File: config.mk
export PLATFORM = ihp-sg13g2
export DESIGN_NAME = calc_seq
export DESIGN_NICKNAME = d
export VERILOG_FILES = /design/src/rtl/calc_pkg.sv /design/src/rtl/calc_seq.sv
export SDC_FILE = /design/constraint.sdc
export NUM_CORES = 1
export LEC_CHECK = 0
export BUFFER_PORTS_ARGS = -buffer_cell sg13g2_buf_1
export CAP_MARGIN = 20
export CORE_MARGIN = 22
export CORE_UTILIZATION = 45
export DETAILED_ROUTE_END_ITERATION = 10
export PLACE_DENSITY = 0.84
export SKIP_CTS_REPAIR_TIMING = 1
export SLEW_MARGIN = 20
export SYNTH_ARGS = -nofsm -noshare
export SYNTH_HDL_FRONTEND = slang
export SYNTH_SLANG_ARGS = --single-unit
File: constraint.sdc
create_clock -name clk -period 1.8 [get_ports clk]
set_input_delay 0.09 -clock clk [delete_from_list [all_inputs] [get_ports clk]]
set_output_delay 0.09 -clock clk [all_outputs]
set_load 0.02 [all_outputs]
File: src/rtl/calc_pkg.sv
// Shared definitions for the calculator sequencer: default widths, opcode map,
// FSM state type and opcode-class helpers.
package calc_pkg;

  localparam int CALC_WIDTH = 16;
  localparam int CALC_OPW   = 4;

  localparam int unsigned OP_NOP = 0;
  localparam int unsigned OP_NOT = 1;
  localparam int unsigned OP_SHL = 2;
  localparam int unsigned OP_SHR = 3;
  localparam int unsigned OP_INC = 4;
  localparam int unsigned OP_AND = 5;
  localparam int unsigned OP_OR  = 6;
  localparam int unsigned OP_XOR = 7;
  localparam int unsigned OP_ADD = 8;
  localparam int unsigned OP_SUB = 9;
  localparam int unsigned OP_MUL = 10;
  localparam int unsigned OP_MAX = 10;

  typedef enum logic [2:0] {
    ST_IDLE,
    ST_LOAD_A,
    ST_LOAD_B,
    ST_EXEC,
    ST_DONE
  } state_e;

  function automatic logic is_unary(input int unsigned op);
    return (op >= OP_NOT) && (op <= OP_INC);
  endfunction

  function automatic logic is_binary(input int unsigned op);
    return (op >= OP_AND) && (op <= OP_MAX);
  endfunction

endpackage

File: src/rtl/calc_seq.sv
// Operation sequencer driving the combinational calculator ALU.
// Optional build macro CALC_CHAIN_EN: reuse the last accepted result as operand A.
module calc_seq
  import calc_pkg::*;
#(
  parameter int WIDTH = CALC_WIDTH,
  parameter int OPW   = CALC_OPW
) (
  input  logic             clk,
  input  logic             reset,
  input  logic             start,
  input  logic [OPW-1:0]   op,
  input  logic             chain,
  input  logic             in_valid,
  output logic             in_ready,
  input  logic [WIDTH-1:0] in_data,
  output logic [OPW-1:0]   alu_sel,
  output logic [WIDTH-1:0] alu_a,
  output logic [WIDTH-1:0] alu_b,
  input  logic [WIDTH-1:0] alu_y,
  output logic             res_valid,
  input  logic             res_ready,
  output logic [WIDTH-1:0] res_data,
  output logic             res_err,
  output logic             busy
);

  state_e           state_q, state_d;
  logic [OPW-1:0]   alu_sel_q, alu_sel_d;
  logic [WIDTH-1:0] alu_a_q, alu_a_d;
  logic [WIDTH-1:0] alu_b_q, alu_b_d;
  logic [WIDTH-1:0] res_data_q, res_data_d;
  logic             res_valid_q, res_valid_d;
  logic             res_err_q, res_err_d;
  logic             op_unary, op_binary, sel_binary;

  assign op_unary   = is_unary(32'(op));
  assign op_binary  = is_binary(32'(op));
  assign sel_binary = is_binary(32'(alu_sel_q));

`ifdef CALC_CHAIN_EN
  logic [WIDTH-1:0] last_q, last_d;

  // Only results the consumer actually took become the chain operand.
  always_comb begin
    last_d = last_q;
    if (res_valid_q && res_ready) begin
      last_d = res_data_q;
    end
  end

  always_ff @(posedge clk or posedge reset) begin
    if (reset) begin
      last_q <= '0;
    end else begin
      last_q <= last_d;
    end
  end
`else
  logic unused_chain;
  assign unused_chain = chain;
`endif

  always_comb begin
    state_d     = state_q;
    alu_sel_d   = alu_sel_q;
    alu_a_d     = alu_a_q;
    alu_b_d     = alu_b_q;
    res_data_d  = res_data_q;
    res_valid_d = res_valid_q;
    res_err_d   = res_err_q;
    case (state_q)
      ST_IDLE: begin
        if (start) begin
          alu_sel_d = op;
          if (op_unary || op_binary) begin
            state_d = ST_LOAD_A;
`ifdef CALC_CHAIN_EN
            if (chain) begin
              alu_a_d = last_q;
              state_d = op_binary ? ST_LOAD_B : ST_EXEC;
            end
`endif
          end else begin
            // NOP and invalid opcodes finish immediately with a zero result.
            state_d     = ST_DONE;
            res_data_d  = '0;
            res_valid_d = 1'b1;
            res_err_d   = (32'(op) > OP_MAX);
          end
        end
      end
      ST_LOAD_A: begin
        if (in_valid) begin
          alu_a_d = in_data;
          state_d = sel_binary ? ST_LOAD_B : ST_EXEC;
        end
      end
      ST_LOAD_B: begin
        if (in_valid) begin
          alu_b_d = in_data;
          state_d = ST_EXEC;
        end
      end
      ST_EXEC: begin
        res_data_d  = alu_y;
        res_valid_d = 1'b1;
        res_err_d   = 1'b0;
        state_d     = ST_DONE;
      end
      ST_DONE: begin
        if (res_ready) begin
          res_valid_d = 1'b0;
          state_d     = ST_IDLE;
        end
      end
      default: state_d = ST_IDLE;
    endcase
  end

  always_ff @(posedge clk or posedge reset) begin
    if (reset) begin
      state_q     <= ST_IDLE;
      alu_sel_q   <= '0;
      alu_a_q     <= '0;
      alu_b_q     <= '0;
      res_data_q  <= '0;
      res_valid_q <= 1'b0;
      res_err_q   <= 1'b0;
    end else begin
      state_q     <= state_d;
      alu_sel_q   <= alu_sel_d;
      alu_a_q     <= alu_a_d;
      alu_b_q     <= alu_b_d;
      res_data_q  <= res_data_d;
      res_valid_q <= res_valid_d;
      res_err_q   <= res_err_d;
    end
  end

  assign in_ready  = (state_q == ST_LOAD_A) || (state_q == ST_LOAD_B);
  assign busy      = (state_q != ST_IDLE);
  assign alu_sel   = alu_sel_q;
  assign alu_a     = alu_a_q;
  assign alu_b     = alu_b_q;
  assign res_valid = res_valid_q;
  assign res_data  = res_data_q;
  assign res_err   = res_err_q;

endmodule

==> results of run 1 <==
==> path summary, 6_finish.rpt <==
check | end | depth (start not counted)
worst max-delay path | alu_b[10] | 4
worst min-delay path | state_q[0] | 4
worst max register to register | alu_b[10] | 4
worst min register to register | state_q[1] | 1
max in group asynchronous | res_data[14] | 4
min in group asynchronous | alu_a[7] | 2
==> stage by stage <==
step,instances,area (um2)
after detailed placement,279,5050
after floorplan,172,4340
after CTS,303,5480
final,340,6080
after global placement,279,5050
after global routing,340,6080
==> flip-flops by register name (all words and copies together), names as in the netlist <==
name,count
alu_a,16
state_q,3
alu_sel,4
alu_b,16
res_err,1
res_valid,1
res_data,16
==> final cells by class <==
cell class / instances / area [um2]
Clock inverter: 7 / 38.1
Inverter: 7 / 39.9
Clock buffer: 17 / 392
Multi-Input combinational cell: 101 / 1370
Timing Repair Buffer: 151 / 1450
Fill cell: 420 / 3170
Sequential cell: 57 / 2790
==> power by group through the flow <==
stage	registers, mW	clock network (mW)	logic (mW)
CTS	2.82	1.06	1.56
global placement	2.81	0	1.52
detailed placement	2.83	0	1.55
finish	2.81	1.04	1.58
floorplan	3.12	0	0.756
global route	2.87	1.11	1.70
==> critical path, stage by stage, from the launching register on <==
cell and delay, ns:
dfrbpq_1 0.27, inv_2 0.09, nor4_2 0.41, buf_1 0.21
mux2_2 0.19
==> cells in the mapped netlist (all sizes together) <==
| library cell | number | area (um2) |
|---|---|---|
| a21o | 18 | 229 |
| nand3 | 2 | 18.1 |
| or2 | 2 | 20.0 |
| nor4 | 3 | 43.5 |
| xnor2 | 1 | 14.5 |
| mux2 | 36 | 664 |
| buf | 7 | 140 |
| or4 | 1 | 16.3 |
| dfrbpq | 57 | 2790 |
| a21oi | 4 | 41.7 |
| and2 | 18 | 163 |
| a221oi | 2 | 29.0 |
| nand2 | 2 | 14.5 |
| nor3 | 3 | 41.7 |
| nor2 | 5 | 39.9 |
| nor2b | 1 | 9.07 |
| o21ai | 3 | 27.2 |
| inv | 7 | 39.9 |
==> kinds of logic (layout without fill, tap and decap cells) <==
logic type | after synthesis | after routing
XOR/XNOR | 1 | 1
buffers and inverters | 14 | 182
AO/OA/AOI/OAI | 27 | 27
AND/OR/NAND/NOR | 37 | 37
multiplexers | 36 | 36
flip-flops | 57 | 57
==> metal layers <==
layer | wire length (um) | vias up
Metal5 | 0 | -
Metal3 | 3470 | 20
Metal4 | 158 | 0
Metal2 | 5820 | 800
Metal1 | - | 974
==> qor.json, run 1 <==
{
  "synth.area.mux_share": {"value": 0.153},
  "totalWireLength": {"value": 9450, "unit": "um"},
  "drv.max_cap_violation_count": {"value": 0},
  "clock_path_buffers": {"value": 2},
  "remaining_max_slew_budget_at_the_tightest_pin": {"value": 0.821},
  "use_metal2": {"value": 0.165},
  "worst_slack": {"value": 0.523, "unit": "ns"},
  "global_route_wire_length_before_repair": {"value": 12700, "unit": "um"},
  "fin_crit": {"value": 1.28, "unit": "ns"},
  "crit_path_end_kind": {"value": "flop"},
  "synth_sequential_area_ratio": {"value": 0.643},
  "core_area": {"value": 9250, "unit": "um2"},
  "floorplan.die.width": {"value": 142, "unit": "um"},
  "layout-area-overhead-vs-synth": {"value": 40.0, "unit": "%"},
  "drt-initial-drc-count": {"value": 133},
  "holdWs": {"value": 0.0304, "unit": "ns"},
  "hold_viol_final": {"value": 0},
  "clock_latency_on_the_worst_skew_pair": {"value": 0.32, "unit": "ns"},
  "grtUsageTotal": {"value": 0.0600},
  "finalMaxSlewViolations": {"value": 0},
  "synth_xor_xnor_area_share": {"value": 0.00334},
  "power.switching_fraction": {"value": 0.266},
  "num_io_pins": {"value": 98},
  "antenna_cells": {"value": 0},
  "worst_setup_hold_path_clk_slew": {"value": 0.03, "unit": "ns"},
  "p_seq_frac": {"value": 0.518},
  "worst_hold_path_type": {"value": "primary input to flop"},
  "netSwitchingPower": {"value": 1.44, "unit": "mW"},
  "setup_repair_after_global_routing_missed_its_margin": {"value": "no"},
  "layout.cells.most_common_list": {"value": "buf_1, dfrbpq_1, dlygate4sd3_1"},
  "required_time_reported_for_the_critical_path_endpoint": {"value": 2.01, "unit": "ns"},
  "min-delay-start": {"value": "in_valid"},
  "vdd_drop_max": {"value": 6360, "unit": "uV"},
  "finish.utilization": {"value": 0.657},
  "worst-path-max-fanout": {"value": 8},
  "comb_power_share": {"value": 0.290},
  "largest_net_degree_at_the_start_of_global_routing": {"value": 17},
  "drive_gt1_frac": {"value": 0.0941},
  "route.detailed.drc": {"value": 0},
  "timing.critical_path.from": {"value": "state_q[1]"},
  "post_synth_and_or_nand_nor_area_fraction": {"value": 0.0844},
  "tritoncts_clock_tree": {"value": "built"},
  "route.detailed.vias_per_inst": {"value": 5.28},
  "clk_root_buffer_cell": {"value": "buf_4"},
  "synth-seq-cells": {"value": 57},
  "drt-wirelength-per-cell": {"value": 27.8, "unit": "um"},
  "yosys_warnings": {"value": 1},
  "dr_total_vias": {"value": 1794},
  "initial_utilization": {"value": 0.469},
  "die_area": {"value": 20200, "unit": "um2"},
  "synthesis.instances": {"value": 172},
  "syn_area": {"value": 4340, "unit": "um2"},
  "final_min_period_over_clock_period": {"value": 0.709},
  "power.internal": {"value": 3.99, "unit": "mW"},
  "num_rows": {"value": 25},
  "drtPass1Iterations": {"value": 4},
  "die_height": {"value": 142, "unit": "um"},
  "p_total": {"value": 5.43, "unit": "mW"},
  "clock-skew-final": {"value": 0.00406, "unit": "ns"},
  "grt_antenna_before_repair": {"value": 0},
  "post-dp-hpwl": {"value": 7080, "unit": "um"},
  "regToRegSetupSlack": {"value": 0.52, "unit": "ns"},
  "totalNegativeSetupSlack": {"value": 0, "unit": "ns"},
  "syn-mean-instance-area": {"value": 25.3, "unit": "um2"},
  "most_utilized_layer_in_the_global_route_result": {"value": "Metal2"},
  "numCtsBuffers": {"value": 17},
  "max_freq": {"value": 783, "unit": "MHz"},
  "grt_use_metal4": {"value": 0},
  "preCtsSetupSlack": {"value": 0.482, "unit": "ns"},
  "cts_max_level": {"value": 4},
  "start_kind": {"value": "flop"},
  "violations_in_the_final_reports": {"value": "max-fanout violations"},
  "worst_ep_arrival_time": {"value": 1.48, "unit": "ns"},
  "grtUsagemetal3": {"value": 0.0854},
  "synthDistinctLibCells": {"value": 28},
  "leakage": {"value": 252, "unit": "nW"},
  "regToRegStartpoint": {"value": "state_q[1]"},
  "first_global_vias": {"value": 1814},
  "gp_congestion": {"value": 0.532},
  "main_combinational_cell_family_by_area_after_synthesis": {"value": "multiplexers"},
  "setup_viol_count_final": {"value": 0},
  "synth_compound_gate_area_share": {"value": 0.0752},
  "power_density": {"value": 893, "unit": "nW/um2"},
  "grt-ovfl-total": {"value": 0},
  "fanout_violations": {"value": 1},
  "route.antenna.remaining_nets": {"value": 0},
  "syn-num-nets": {"value": 214},
  "criticalPathCategory": {"value": "flop to flop"},
  "well_tap_count": {"value": 0},
  "share_clk_of_total_power": {"value": 0.192},
  "number_of_i_o_port_buffers": {"value": 96},
  "tightestPinTransition": {"value": 0.449, "unit": "ns"},
  "finish.net_count": {"value": 377},
  "clk_sink_count": {"value": 57},
  "most_common_cell_after_layout_fill_and_taps_aside": {"value": "buf_1"},
  "result_of_the_run": {"value": "finished with violations"}
}
(Power assumes the default switching activity.)
==> run 2, diff against run 1 <==
Settings changed: ABC_AREA set to 1, PLACE_DENSITY 0.84 to 0.87.
Clock period 1.8 ns to 1.1 ns, I/O delays scaled along.
==> run 2 against run 1 <==
  * First-iteration DRC count is 13% lower
  * Cell count is 31% higher
  * Die area up 0.64%
  * Critical path depth increased by 1
  * Synthesized cell count rose by 54%
  * Clock power rose by 64%
  * Wire length increased by 9.2%
  * Global-route usage rose by 0.49 points
  * Non-clock buffer count is 17 higher
  * Critical endpoint is now in_ready
  * Power rose by 60%
  * Setup slack got worse by 0.46 ns
  * Clock skew is 0.00065 ns lower
  * The flow still finishes with violations (max-fanout violations)
==> qor.json, run 2 <==
{
  "result_of_the_run": {"value": "finished with violations"},
  "violations_in_the_final_reports": {"value": "max-fanout violations"},
  "clock_path_buffers": {"value": 2},
  "route.detailed.vias_per_inst": {"value": 5.14},
  "synth_sequential_area_ratio": {"value": 0.637},
  "vdd_drop_max": {"value": 15000, "unit": "uV"},
  "well_tap_count": {"value": 0},
  "worst_slack": {"value": 0.0618, "unit": "ns"},
  "clock-skew-final": {"value": 0.00341, "unit": "ns"},
  "layout.cells.most_common_list": {"value": "buf_1, nand2_1, dfrbpq_1"},
  "cts_max_level": {"value": 4},
  "layout-area-overhead-vs-synth": {"value": 45.3, "unit": "%"},
  "finish.net_count": {"value": 484},
  "num_io_pins": {"value": 98},
  "die_height": {"value": 143, "unit": "um"},
  "remaining_max_slew_budget_at_the_tightest_pin": {"value": 0.922},
  "initial_utilization": {"value": 0.471},
  "tritoncts_clock_tree": {"value": "built"},
  "yosys-top-cells-area": {"value": "dfrbpq_1, nand2_1, o21ai_1"},
  "synthFlopType": {"value": "dfrbpq_1"},
  "fillerInstances": {"value": 447},
  "setup_viol_count_final": {"value": 0},
  "main_combinational_cell_family_by_area_after_synthesis": {"value": "simple AND/OR/NAND/NOR gates"},
  "finalMaxSlewViolations": {"value": 0},
  "drt-initial-drc-count": {"value": 116},
  "number_of_i_o_port_buffers": {"value": 96},
  "criticalPathCategory": {"value": "flop to primary output"},
  "route.antenna.remaining_nets": {"value": 0},
  "most_common_cell_after_layout_fill_and_taps_aside": {"value": "buf_1"},
  "synth-seq-cells": {"value": 57},
  "preCtsSetupSlack": {"value": 0.0188, "unit": "ns"},
  "worst_ep_arrival_time": {"value": 0.98, "unit": "ns"},
  "grt-ovfl-total": {"value": 0},
  "worst-path-max-fanout": {"value": 5},
  "clk_sink_count": {"value": 57},
  "clk_root_buffer_cell": {"value": "buf_4"},
  "first_global_vias": {"value": 2109},
  "holdWs": {"value": 0.0215, "unit": "ns"},
  "synthMostInstantiatedCell": {"value": "nand2_1"},
  "drtPass1Iterations": {"value": 4},
  "ys_top_cells_by_count": {"value": "nand2_1, dfrbpq_1, o21ai_1, inv_1, nor2_1"},
  "drv.max_cap_violation_count": {"value": 0},
  "syn_area": {"value": 4380, "unit": "um2"},
  "global_route_wire_length_before_repair": {"value": 14000, "unit": "um"},
  "worst_hold_path_type": {"value": "primary input to flop"},
  "die_area": {"value": 20400, "unit": "um2"},
  "drive_gt1_frac": {"value": 0.0872},
  "synthesis.instances": {"value": 265},
  "fin_crit": {"value": 1.04, "unit": "ns"},
  "post-dp-hpwl": {"value": 7660, "unit": "um"},
  "synth_xor_xnor_area_share": {"value": 0},
  "leakage": {"value": 229, "unit": "nW"},
  "finish.utilization": {"value": 0.685},
  "fanout_violations": {"value": 1},
  "synth_compound_gate_area_share": {"value": 0.0786},
  "synth_top_cell_by_area": {"value": "dfrbpq_1"},
  "tightestPinTransition": {"value": 0.197, "unit": "ns"},
  "power_density": {"value": 1360, "unit": "nW/um2"},
  "floorplan.die.width": {"value": 143, "unit": "um"},
  "clock_latency_on_the_worst_skew_pair": {"value": 0.33, "unit": "ns"},
  "core_area": {"value": 9300, "unit": "um2"},
  "num_rows": {"value": 25},
  "synth.top_cell.area_share": {"value": 0.637},
  "hold_viol_final": {"value": 0},
  "timing.critical_path.slowest_cell_delay": {"value": 0.20, "unit": "ns"},
  "cp_cell_sequence": {"value": "inv_1, nor3_2, buf_1, nand2b_2, buf_2"},
  "largest_net_degree_at_the_start_of_global_routing": {"value": 17},
  "numCtsBuffers": {"value": 17},
  "antenna_cells": {"value": 0},
  "yosys_warnings": {"value": 1},
  "synthDistinctLibCells": {"value": 16},
  "syn-num-nets": {"value": 307},
  "max_freq": {"value": 963, "unit": "MHz"},
  "drt-wirelength-per-cell": {"value": 23.1, "unit": "um"},
  "synth.area.mux_share": {"value": 0},
  "post_synth_and_or_nand_nor_area_fraction": {"value": 0.226},
  "totalWireLength": {"value": 10300, "unit": "um"},
  "crit_path_end_kind": {"value": "primary output"},
  "post_dp_cell_area": {"value": 5270, "unit": "um2"},
  "grt_antenna_before_repair": {"value": 0},
  "syn-mean-instance-area": {"value": 16.5, "unit": "um2"},
  "route.detailed.drc": {"value": 0},
  "worst_setup_hold_path_clk_slew": {"value": 0.03, "unit": "ns"},
  "start_kind": {"value": "flop"},
  "final_min_period_over_clock_period": {"value": 0.944},
  "placed_instances": {"value": 384},
  "final-instance-count-excl-fill": {"value": 447},
  "finalInstanceArea": {"value": 6370, "unit": "um2"},
  "gp_congestion": {"value": 0.526},
  "required_time_reported_for_the_critical_path_endpoint": {"value": 1.04, "unit": "ns"},
  "dr_total_vias": {"value": 2299},
  "critPathSlowestCell": {"value": "dfrbpq_2"},
  "grtUsageTotal": {"value": 0.0649}
}
-- run 2: area by class of cell --
| class | instances | area (um2) | area share |
|---|---|---|---|
| Multi-Input combinational cell | 169 | 1350 | 0.212 |
| Sequential cell | 57 | 2800 | 0.439 |
| Timing Repair Buffer | 168 | 1630 | 0.256 |
| Clock inverter | 7 | 38.1 | 0.00598 |
| Inverter | 29 | 161 | 0.0254 |
| Clock buffer | 17 | 392 | 0.0615 |
-- run 2: worst paths after layout --
kind,slack (ns),cells past startpoint,startpoint,endpoint
worst max-delay path,0.06,5,state_q[0],in_ready
worst min-delay path,0.02,3,start,alu_sel[2]
worst max register to register,0.08,9,state_q[2],res_data[2]
worst min register to register,0.29,2,alu_a[9],alu_a[9]
max in group asynchronous,0.31,5,reset,alu_a[12]
min in group asynchronous,0.34,3,reset,alu_b[1]
-- run 2: kinds of logic (layout without fill, tap and decap cells) --
group	count (synthesis)	after routing
AOI/OAI and AO/OA	38	38
and+or+nand+nor	131	131
DFF	57	57
buffers and inverters	39	221
-- run 2: where the power goes --
| group | internal, mW | switching (mW) |
|---|---|---|
| combinational | 0.918 | 1.59 |
| sequential | 4.13 | 0.331 |
| clock | 1.11 | 0.601 |
-- run 2: per-layer routing --
metal   GRT usage  share of wire  vias up  wire [um]
Metal1          -              -     1226          -
Metal4          0          0.026        0        270
Metal3     0.0893           0.34       51       3510
Metal5          0              0        -          0
Metal2      0.182           0.63     1022       6530
-- run 2: worst max-delay path, delay by kind of cell, from the launching register on --
| kind | cells | cell delay, ns |
|---|---|---|
| flip-flops | 1 | 0.20 |
| AND/OR/NAND/NOR | 2 | 0.19 |
| buffers and inverters | 3 | 0.27 |
-- run 2: stage by stage --
stage | TNS [ns] | power [mW]
after global placement | 0 | 6.74
after floorplan | 0 | 5.89
final | 0 | 8.68
after global routing | -0.0178 | 9.14
after CTS | -0.0702 | 8.57
after detailed placement | 0 | 6.84
